File: config.mk
export PLATFORM = asap7
export DESIGN_NAME = hcms_frame_sequencer
export DESIGN_NICKNAME = d
export VERILOG_FILES = /design/src/rtl/hcms_frame_sequencer.sv
export SDC_FILE = /design/constraint.sdc
export NUM_CORES = 1
export LEC_CHECK = 0
export BUFFER_PORTS_ARGS = -buffer_cell BUFx2_ASAP7_75t_R
export CORE_MARGIN = 1
export CORE_UTILIZATION = 30
export CORNER = BC
export CTS_CLUSTER_SIZE = 25
export DETAILED_ROUTE_END_ITERATION = 8
export HOLD_SLACK_MARGIN = 8.0
export PLACE_DENSITY = 0.58
export SYNTH_ARGS = -nofsm -noshare
export SYNTH_HDL_FRONTEND = slang
export SYNTH_SLANG_ARGS = --single-unit
File: constraint.sdc
# times in ps, capacitances in fF
create_clock -name CLK_i -period 610 [get_ports CLK_i]
set_input_delay 30.5 -clock CLK_i [delete_from_list [all_inputs] [get_ports CLK_i]]
set_output_delay 30.5 -clock CLK_i [all_outputs]
set_load 5 [all_outputs]
File: src/rtl/hcms_frame_sequencer.sv
// -----------------------------------------------------------------------------
// hcms_frame_sequencer
//
// Purpose:
//   Sequences an HCMS-style dot-matrix display through the steps below:
//     1. Holds display reset after power-up or host reset.
//     2. Sends two control words.
//     3. Refreshes the display with a frame of column bytes whenever the host
//        has written new data into the internal column buffer.
//   Bytes are handed to an external serial stage with a four-phase
//     DATA_LOAD / READY handshake.
//
// Parameters:
//   RESET_CYCLES : clocks DS_RESET stays high after reset release
//   CTRL_W1      : first control byte sent after reset
//   CTRL_W0      : second control byte sent after reset
//   NUM_BYTES    : column bytes per frame (at most 32, addressed by WR_ADDR)
//
// Ports:
//   CLK_i      in   system clock, rising edge
//   RST_N_i    in   asynchronous active-low reset
//   WR_EN      in   host write strobe, one byte per cycle
//   WR_ADDR    in   column buffer address [4:0]
//   WR_DATA    in   column byte [7:0] (bit 7 stored but unused by display)
//   READY      in   serial stage byte-done status
//   DATA_o     out  byte to serial stage [7:0]
//   DATA_LOAD  out  byte-load request to serial stage
//   CMD        out  register select: 1 = control word, 0 = dot data
//   DS_RESET   out  display reset request
//   BUSY       out  high whenever the sequencer is not idle
//   FRAME_DONE out  one-cycle pulse after the last byte of a frame
// -----------------------------------------------------------------------------
module hcms_frame_sequencer #(
    parameter int         RESET_CYCLES = 16,
    parameter logic [7:0] CTRL_W1      = 8'h81,
    parameter logic [7:0] CTRL_W0      = 8'h79,
    parameter int         NUM_BYTES    = 20
) (
    input  logic       CLK_i,
    input  logic       RST_N_i,
    input  logic       WR_EN,
    input  logic [4:0] WR_ADDR,
    input  logic [7:0] WR_DATA,
    input  logic       READY,
    output logic [7:0] DATA_o,
    output logic       DATA_LOAD,
    output logic       CMD,
    output logic       DS_RESET,
    output logic       BUSY,
    output logic       FRAME_DONE
);

    localparam int             RCW         = (RESET_CYCLES > 1) ? $clog2(RESET_CYCLES) : 1;
    localparam logic [RCW-1:0] RST_LAST    = RCW'(RESET_CYCLES - 1);
    localparam logic [4:0]     LAST_IDX    = 5'(NUM_BYTES - 1);
    localparam logic [5:0]     NUM_BYTES_W = 6'(NUM_BYTES);

    typedef enum logic [2:0] {
        ST_RST_HOLD = 3'd0,
        ST_INIT_W1  = 3'd1,
        ST_INIT_W0  = 3'd2,
        ST_IDLE     = 3'd3,
        ST_FRAME    = 3'd4
    } state_e;

    state_e         state_q;
    logic [RCW-1:0] rst_cnt_q;
    logic [4:0]     index_q;
    logic           phase_b_q;
    logic           dirty_q;
    logic [7:0]     data_q;
    logic           load_q;
    logic           cmd_q;
    logic           ds_reset_q;
    logic           busy_q;
    logic           frame_done_q;
    logic [7:0]     col_q [NUM_BYTES];

    logic           wr_accept_s;
    logic           sending_s;
    logic           phase_a_ack_s;
    logic           byte_done_s;
    logic [7:0]     next_col_s;

    // Decode host write acceptance and handshake progress for the byte in flight.
    always_comb begin
        wr_accept_s   = 1'b0;
        sending_s     = 1'b0;
        phase_a_ack_s = 1'b0;
        byte_done_s   = 1'b0;
        if (WR_EN && ({1'b0, WR_ADDR} < NUM_BYTES_W)) begin
            wr_accept_s = 1'b1;
        end else begin
            wr_accept_s = 1'b0;
        end
        if ((state_q == ST_INIT_W1) || (state_q == ST_INIT_W0) || (state_q == ST_FRAME)) begin
            sending_s = 1'b1;
        end else begin
            sending_s = 1'b0;
        end
        // Phase A ends when the serial stage reports READY; phase B ends
        // (byte complete) once READY has dropped again.
        if (sending_s && !phase_b_q && READY) begin
            phase_a_ack_s = 1'b1;
        end else begin
            phase_a_ack_s = 1'b0;
        end
        if (sending_s && phase_b_q && !READY) begin
            byte_done_s = 1'b1;
        end else begin
            byte_done_s = 1'b0;
        end
    end

    // Look ahead to the next column byte; guarded so the index never leaves the buffer.
    always_comb begin
        next_col_s = 8'h00;
        if (index_q < LAST_IDX) begin
            next_col_s = col_q[index_q + 5'd1];
        end else begin
            next_col_s = 8'h00;
        end
    end

    // Column buffer: host writes land in any state; out-of-range addresses are dropped.
    always_ff @(posedge CLK_i or negedge RST_N_i) begin
        if (!RST_N_i) begin
            for (int i = 0; i < NUM_BYTES; i++) begin
                col_q[i] <= 8'h00;
            end
        end else if (wr_accept_s) begin
            col_q[WR_ADDR] <= WR_DATA;
        end
    end

    // Sequencer FSM with registered handshake, reset and status outputs.
    always_ff @(posedge CLK_i or negedge RST_N_i) begin
        if (!RST_N_i) begin
            state_q      <= ST_RST_HOLD;
            rst_cnt_q    <= '0;
            index_q      <= 5'd0;
            phase_b_q    <= 1'b0;
            dirty_q      <= 1'b1;
            data_q       <= 8'h00;
            load_q       <= 1'b0;
            cmd_q        <= 1'b0;
            ds_reset_q   <= 1'b1;
            busy_q       <= 1'b1;
            frame_done_q <= 1'b0;
        end else begin
            frame_done_q <= 1'b0;

            if (wr_accept_s) begin
                dirty_q <= 1'b1;
            end

            // Common phase-A exit: drop the load request and wait for READY low.
            if (phase_a_ack_s) begin
                load_q    <= 1'b0;
                phase_b_q <= 1'b1;
            end

            case (state_q)
                ST_RST_HOLD: begin
                    if (rst_cnt_q == RST_LAST) begin
                        state_q    <= ST_INIT_W1;
                        ds_reset_q <= 1'b0;
                        data_q     <= CTRL_W1;
                        cmd_q      <= 1'b1;
                        load_q     <= 1'b1;
                        phase_b_q  <= 1'b0;
                    end else begin
                        rst_cnt_q <= rst_cnt_q + RCW'(1);
                    end
                end

                ST_INIT_W1: begin
                    if (byte_done_s) begin
                        state_q   <= ST_INIT_W0;
                        data_q    <= CTRL_W0;
                        cmd_q     <= 1'b1;
                        load_q    <= 1'b1;
                        phase_b_q <= 1'b0;
                    end
                end

                ST_INIT_W0: begin
                    if (byte_done_s) begin
                        state_q   <= ST_IDLE;
                        busy_q    <= 1'b0;
                        cmd_q     <= 1'b0;
                        phase_b_q <= 1'b0;
                    end
                end

                ST_IDLE: begin
                    // Start only once the host strobe is quiet, so a burst of
                    // back-to-back writes is shown in a single frame.
                    if (dirty_q && !WR_EN) begin
                        dirty_q   <= 1'b0;
                        index_q   <= 5'd0;
                        state_q   <= ST_FRAME;
                        busy_q    <= 1'b1;
                        data_q    <= col_q[0];
                        cmd_q     <= 1'b0;
                        load_q    <= 1'b1;
                        phase_b_q <= 1'b0;
                    end
                end

                ST_FRAME: begin
                    if (byte_done_s) begin
                        phase_b_q <= 1'b0;
                        if (index_q == LAST_IDX) begin
                            state_q      <= ST_IDLE;
                            busy_q       <= 1'b0;
                            frame_done_q <= 1'b1;
                            index_q      <= 5'd0;
                        end else begin
                            // Byte value is latched here, at its phase-A start.
                            index_q <= index_q + 5'd1;
                            data_q  <= next_col_s;
                            load_q  <= 1'b1;
                        end
                    end
                end

                default: begin
                    state_q    <= ST_RST_HOLD;
                    rst_cnt_q  <= '0;
                    index_q    <= 5'd0;
                    phase_b_q  <= 1'b0;
                    load_q     <= 1'b0;
                    ds_reset_q <= 1'b1;
                    busy_q     <= 1'b1;
                end
            endcase
        end
    end

    assign DATA_o     = data_q;
    assign DATA_LOAD  = load_q;
    assign CMD        = cmd_q;
    assign DS_RESET   = ds_reset_q;
    assign BUSY       = busy_q;
    assign FRAME_DONE = frame_done_q;

endmodule

==> metrics.md, run 1 <==
| Metric | Value |
|---|---|
| DR vias | 10,300 |
| Leak | 85.1 nW |
| Post-route cell area | between 150 and 200 µm² |
| Minimum clock period | between 300 and 400 ps |
| Num ports | 30 |
| GP Congestion | 0.578 |
| Crit path DAT | 402 ps |
| Avg Cell Area, Syn | around 0.14 µm² |
| Sink Count | 187 |
| Reg-to-reg slack, setup | between 200 and 300 ps |
| Worst Tran Pin Value | 200 ps |
| Max_slew headroom | between 30% and 40% |
| Nets | about 1,200 |
| Number of max-cap violations | 0 |
| IO Port Bufs | 29 |
| Routed Wire Length | about 3.6 mm |
| Post-synthesis xor/xnor area fraction | less than 1% |
| Most numerous cell in the Yosys netlist | DFFASRHQNx1 |
| Finished Core Util | between 30 and 40% |
| Post-Syn Area | between 100 and 150 µm² |
| Sequential fraction of the synthesis area | between 40% and 50% |
| Yosys Warn Count | 1 |
| Fin. max-slew vios | 0 |
| CTS tree | built |
| Cts repair resizes | 0 |
| Die Area | ~600 µm² |
| Post-Route Setup TNS | 0 ps |
| Global-route wire length before repair | 5.34 mm |
| Core ar. | 484 µm² |
| Post-synthesis adder-cell area fraction | 0% |
| Post-synth top area cell | DFFASRHQNx1 |
| DP Area | between 150 and 200 µm² |
| Synth top cells by count | DFFASRHQNx1, NAND2x1, OA21x2, AO21x1, INVx1 |
| All-Layer GR Usage | 7.40% |
| WS Path Type | flip-flop to flip-flop |
| Worst Path Required | roughly 650 ps |
| Crit path capture type | flip-flop |
| Number of synthesized register bits | between 150 and 200 |
| Cell variety after synth | 38 |
| Die height | 24.2 µm |
| Fmax | 2790 MHz |
| HPWL Detailed | roughly 2.4 mm |
| Initial Utilization | a little under a third |
| Final Cycle Share | 58.7% |
| Largest net degree at the start of global routing | between 70 and 80 |
| PD cells | about 10,000 mW/mm² |
| M2 Use GR | between 10% and 20% |
| Post-Place Setup Slack | roughly 280 ps |
| Clock Path Buffers | 2 |
| DR WL/cell | 2.58 µm |
| Ranking of synthesized cells by area | DFFASRHQNx1, NAND2x1, OA21x2 |
| DR iter-0 viols | approximately 350 |
| Critical Path Fanout Max | between 70 and 80 |
| Startpoint types | flip-flop |
| Share of layout cells above drive strength 1 | around a quarter |
| GR Util M4 | 1.80% |
| Synth Flop Type | DFFASRHQNx1 |
| Post-synth top area share | around 48% |
| DIE WIDTH | ~24 µm |
| Mapped Cells | ~1,000 |
| H-tree depth | 4 |
| Hold Path Class | input pin to flip-flop |
| Status | finished, final reports clean |
| RSZ-0062 raised after global routing | false |
| Final Hold Viols | 0 |
| Row Count | slightly above 80 |
| Number of global-route vias before repair | 8,818 |
| ANT nets after route | 0 |
| Largest family of logic cells by synthesized area | compound AO/OA/AOI/OAI gates |
| Worst Skew | ~12 ps |
| Simple-Gate Fraction of Synth Area | between 20% and 30% |
| Post-synth ARST share | 100% |
| Clock buffer count from CTS | 17 |
| Count of final setup violators | 0 |
| DR vias/cell | between 7 and 8 |
| Busiest grt layer | M2 |
| DRC | 0 |
| Area fraction in compound gates after synthesis | 23.2% |
| Grt ovf | 0 |
| Maximum vdd drop | approximately 0.0031 V |
| Min setup slack post-route | between 200 and 300 ps |
| Synth-to-layout area growth | 12.0% |
| Clock latency on the worst-skew pair | roughly 68 ps |
| Drt pass-1 iters | 4 |
| Clk root buf | BUFx8 |
| Final Power | 1.74 mW |
| Clock slew at reported path FFs | 12 ps |
| N_diodes | 0 |
| M3 GRT Util | approximately 14% |
[cell families after synthesis]
group           Yosys count
simple gates            361
buf+inv                 156
compound gates          322
flops                   187
other cells               1
xor+xnor                  4
[path summary, 6_finish.rpt]
path                                           from                       end  cells past startpoint
min                                      WR_DATA[4]     col_q[84]$_DFFE_PN0P_                      2
min reg2reg                rst_cnt_q[3]$_DFFE_PN0P_  rst_cnt_q[3]$_DFFE_PN0P_                      1
min in group asynchronous                   RST_N_i     col_q[97]$_DFFE_PN0P_                      3
max                          index_q[1]$_DFFE_PN0P_     DATA_o[2]$_DFFE_PN0P_                      7
max in group asynchronous                   RST_N_i     col_q[44]$_DFFE_PN0P_                      4
max reg2reg                  index_q[1]$_DFFE_PN0P_     DATA_o[2]$_DFFE_PN0P_                      7
[cell type report]
class / instances / area, µm²
tie: 187 / 8.18
multi-input combinational: 687 / 67.8
timing repair buffer: 48 / 3.66
sequential: 187 / 70.9
inverter: 80 / 3.51
tap: 162 / 4.72
clock inverter: 10 / 0.919
fill: 2265 / 318
clock buffer: 22 / 6.25
[registers in the layout, summed over array words and instances (netlist names)]
| signal | cells |
|---|---|
| rst_cnt_q | 4 |
| state_q | 3 |
| FRAME_DONE | 1 |
| BUSY | 1 |
| DS_RESET | 1 |
| index_q | 5 |
| DATA_LOAD | 1 |
| col_q | 160 |
| CMD | 1 |
| DATA_o | 8 |
| phase_b_q | 1 |
| dirty_q | 1 |
[worst max-delay path, cell delays in order, from the launching register on]
cell         delay (ps)
DFFASRHQNx1         101
BUFx6f               50
OR4x1                45
XNOR2x2              29
NAND2x2              22
OR3x1                15
AND5x1               28
AO221x1              18
[through the flow]
step | hold WS [ps] | std cells
detailed placement | 37.7 | 1337
floorplan | 4.71 | 1217
CTS | 8.53 | 1381
finish | 9.87 | 1383
global placement | 37.7 | 1337
global route | 8.06 | 1383
[layer usage]
metal,wire [µm],part of all wire (%),up-vias
M2,1450,41,5998
M7,0,0,-
M1,-,-,3686
M3,1740,49,577
M5,73,2.0,2
M4,301,8.4,56
M6,0,0,0
[repair_timing]
action                                 4_1_cts  5_1_grt
endpoints found under the hold margin       77        6
setup buffers                                0        0
hold buffers                                12        2
[power by group]
group          internal (mW)  switching, mW
registers              0.565         0.0919
logic                  0.293          0.281
clock network          0.306          0.203
[placed cells by master, fill, tap and decap left out, types with 4 or more instances in the layout]
master and count:
DFFASRHQNx1 187, TIEHIx1 187, NAND2x1 153, OA21x2 126, AO21x1 92, INVx1 79, NOR2x1 50, OA211x2 44
BUFx2 43, OR3x1 38, AND2x2 34, AND3x1 30, AND4x1 16, BUFx16f 16, OR2x2 13, AO221x1 13
OR4x1 10, OAI21x1 9, OAI22x1 8, OA22x2 8, AOI21x1 7, AO32x1 5, INVx5 5, AOI211x1 4
XNOR2x2 4, OR5x1 4, BUFx3 4
Note: power is estimated with default switching activity, not from simulation.
==> run 2: changes to the inputs <==
==> constraint.sdc (replaced) <==
# times in ps, capacitances in fF
create_clock -name CLK_i -period 330 [get_ports CLK_i]
set_input_delay 16.5 -clock CLK_i [delete_from_list [all_inputs] [get_ports CLK_i]]
set_output_delay 16.5 -clock CLK_i [all_outputs]
set_load 5 [all_outputs]
==> run 2 against run 1 <==
Critical path depth decreased by 1. Setup slack got worse by 190 ps. Clock skew decreased by 5.4 ps. Combinational power increased by 86%. Worst hold slack improved by 2.9 ps. Total power increased by 85%. Sequential share of layout area decreased by 1.0 points. Critical path type unchanged. Largest power group unchanged.
==> metrics.md, run 2 (same netlist as run 1, synthesis figures left out) <==
| Metric | Value |
|---|---|
| DR vias/cell | 7.47 (+0.13%) |
| Number of max-cap violations | 0 (unchanged) |
| Global-route wire length before repair | 5.56 mm (+4.1%) |
| Status | finished, final reports clean |
| Maximum vdd drop | 0.00524 V (+66%) |
| P_sw | 1.10 mW (+91%) |
| Routed Wire Length | 3.71 mm (+4.1%) |
| DRC | 0 (unchanged) |
| CP Cell Sequence | AND2x2 -> AO22x1 -> AOI211x1 -> OA211x2 -> AO221x1 -> AOI21x1 |
| PD cells | 18,900 mW/mm² (+80%) |
| DIE WIDTH | 24.2 µm (unchanged) |
| IO Port Bufs | 29 (unchanged) |
| CTS tree | built |
| Synth-to-layout area growth | 14.8% |
| Drt pass-1 iters | 4 (unchanged) |
| Post-Route Setup TNS | 0 ps (unchanged) |
| Biggest register | col_q |
| Count of final setup violators | 0 (unchanged) |
| Crit path capture type | flip-flop |
| Core ar. | 484 µm² (unchanged) |
| CP bufs+invs | 0 (-1) |
| FF-to-FF Start | state_q[1]$_DFFE_PN0P_ |
| Clock Path Buffers | 2 (unchanged) |
| Worst hold path depth | 5 (+3) |
| Final Power | 3.21 mW (+85%) |
| Row Count | 81 (unchanged) |
| Fillers | 2,278 (+0.57%) |
| Grt ovf | 0 (unchanged) |
| Leak | 87.4 nW (+2.7%) |
| Final Hold Viols | 0 (unchanged) |
| Post-CTS setup buffer count | 0 (unchanged) |
| Clock latency on the worst-skew pair | 63 ps (-5 ps) |
| Largest net degree at the start of global routing | 59 (-22%) |
| HPWL Detailed | 2.49 mm (+3.3%) |
| Internal cell power | 2.11 mW (+82%) |
| DR iter-0 viols | 342 (-1.4%) |
| Worst hold start | READY |
| Fmax | 3690 MHz (+32%) |
| Hold Path Class | input pin to flip-flop |
| RSZ-0062 raised after global routing | false |
| Worst path top cell family by delay | compound AO/OA/AOI/OAI gates |
| Startpoint types | flip-flop |
| Minimum clock period | 271 ps (-87.2 ps) |
| DP Area | 159 µm² (+0.55%) |
| Worst Skew | 6.84 ps (-5.40 ps) |
| Die height | 24.2 µm (unchanged) |
| Switch share | 34.2% (+1.1 points) |
| DR WL/cell | 2.61 µm (+1.4%) |
| GP Congestion | 0.570 (-1.5%) |
| Crit path DAT | 317 ps (-85 ps) |
| Critical-path top delay cell | DFFASRHQNx1 |
| Most frequent cells in the layout | DFFASRHQNx1, TIEHIx1, NAND2x1 |
| Combinational power share | 33.2% (+0.2 points) |
| Clk root buf | BUFx8 |
| Max reg flops | 160 (unchanged) |
| Worst Tran Pin Value | 182 ps (-18.4 ps) |
| Crit-path max cell delay | 78 ps (-23 ps) |
| Nets | 1,262 (+3.0%) |
| Clock slew at reported path FFs | 11 ps (about the same) |
| Final Cycle Share | 82.0% (+23 points) |
| Num ports | 30 (unchanged) |
| FF-to-FF End | DATA_o[7]$_DFFE_PN0P_ |
| H-tree depth | 4 (unchanged) |
| N_diodes | 0 (unchanged) |
| Die Area | 586 µm² (unchanged) |
| Post-route cell area | 170 µm² (+2.4%) |
| Sink Count | 187 (unchanged) |
| Initial Utilization | 30.6% (unchanged) |
| Reg-to-reg slack, setup | 59 ps (-193 ps) |
| Fin. max-slew vios | 0 (unchanged) |
| All-Layer GR Usage | 7.80% (+0.40 points) |
| DR vias | 10,600 (+2.8%) |
| Critical Path Fanout Max | 16 (-79%) |
| WS Path Type | flip-flop to flip-flop |
| Clock network power share | 28.8% (-0.4 points) |
| Max_slew headroom | 43.2% (+5.7 points) |
| Hold endpoint | FRAME_DONE$_DFF_PN0_ |
| Share of layout cells above drive strength 1 | 28.6% (+2.2 points) |
| Sequential Power Share | 38.0% (+0.2 points) |
| Footprint of the multi-input gates | 67.8 µm² (unchanged) |
| ANT nets after route | 0 (unchanged) |
| Number of global-route vias before repair | 9,117 (+3.4%) |
| R2R depth | 6 (-1) |
| Register area | 70.9 µm² (unchanged) |
| Worst Path Required | 377 ps (-278 ps) |
| Clock buffer count from CTS | 17 (unchanged) |
-- run 2: cell count changes in the layout (fill, tap and decap cells not counted), moves of 2 or more --
cell and delta:
BUFx2 +28, CKINVDCx5p33 +4, BUFx12 -2, BUFx3 +5, BUFx6f +3
-- run 2: power by group through the flow --
stage	Sequential, mW	Combinational (mW)	Clock (mW)
final	1.22	1.07	0.924
after global routing	1.23	1.11	0.967
after CTS	1.22	1.06	0.938
after detailed placement	1.24	1.04	0
after global placement	1.24	1.04	0
after floorplan	1.19	0.938	0
-- run 2: final cells by class --
class | instances | share of cell area (%)
Multi-Input combinational cell | 687 | 39.9
Tap cell | 162 | 2.78
Tie cell | 187 | 4.81
Clock buffer | 18 | 3.26
Timing Repair Buffer | 85 | 3.91
Sequential cell | 187 | 41.7
Clock inverter | 14 | 1.59
Inverter | 80 | 2.07
-- run 2: worst max-delay path by stage --
stage | from | end | slack, ps | cells after the start
5_1_grt | state_q[1]$_DFFE_PN0P_ | DATA_o[7]$_DFFE_PN0P_ | 52 | 6
2_1_floorplan | state_q[1]$_DFFE_PN0P_ | DATA_o[7]$_DFFE_PN0P_ | 109 | 6
4_1_cts | index_q[1]$_DFFE_PN0P_ | DATA_o[2]$_DFFE_PN0P_ | 60 | 7
6_report | state_q[1]$_DFFE_PN0P_ | DATA_o[7]$_DFFE_PN0P_ | 59 | 6
3_3_place_gp | index_q[1]$_DFFE_PN0P_ | DATA_o[2]$_DFFE_PN0P_ | 66 | 7
3_5_place_dp | index_q[1]$_DFFE_PN0P_ | DATA_o[2]$_DFFE_PN0P_ | 63 | 7
-- run 2: stage by stage --
| stage | hold WS (ps) | setup slack (ps) | utilization [%] | cells |
|---|---|---|---|---|
| floorplan | -9.29 | 109 | - | 1217 |
| global placement | 32.7 | 66.0 | 32.7 | 1345 |
| detailed placement | 33.4 | 62.5 | 32.7 | 1345 |
| CTS | 12.1 | 59.7 | 35.1 | 1420 |
| global route | 12.1 | 51.7 | 35.1 | 1420 |
| finish | 12.7 | 59.3 | 35.1 | 1420 |
-- run 2: per-layer routing --
metal  global-route usage [%]  wire length [µm]
M5                       1.89                68
M6                          0                 0
M3                       15.1              1800
M7                          0                 0
M2                       19.5              1520
M4                       1.82               317
-- run 2: repair_timing --
| item | in CTS | in global routing |
|---|---|---|
| endpoints found under the setup margin | 0 | 0 |
| hold buffers | 43 | 0 |
| resized for setup | 0 | 0 |
| hold endpoints to repair | 218 | 0 |
-- run 2: tightest hold or removal path: stages --
cell,delay (ps)
BUFx2,10
BUFx2,13
BUFx2,15
NOR2x1,15
AND3x1,17
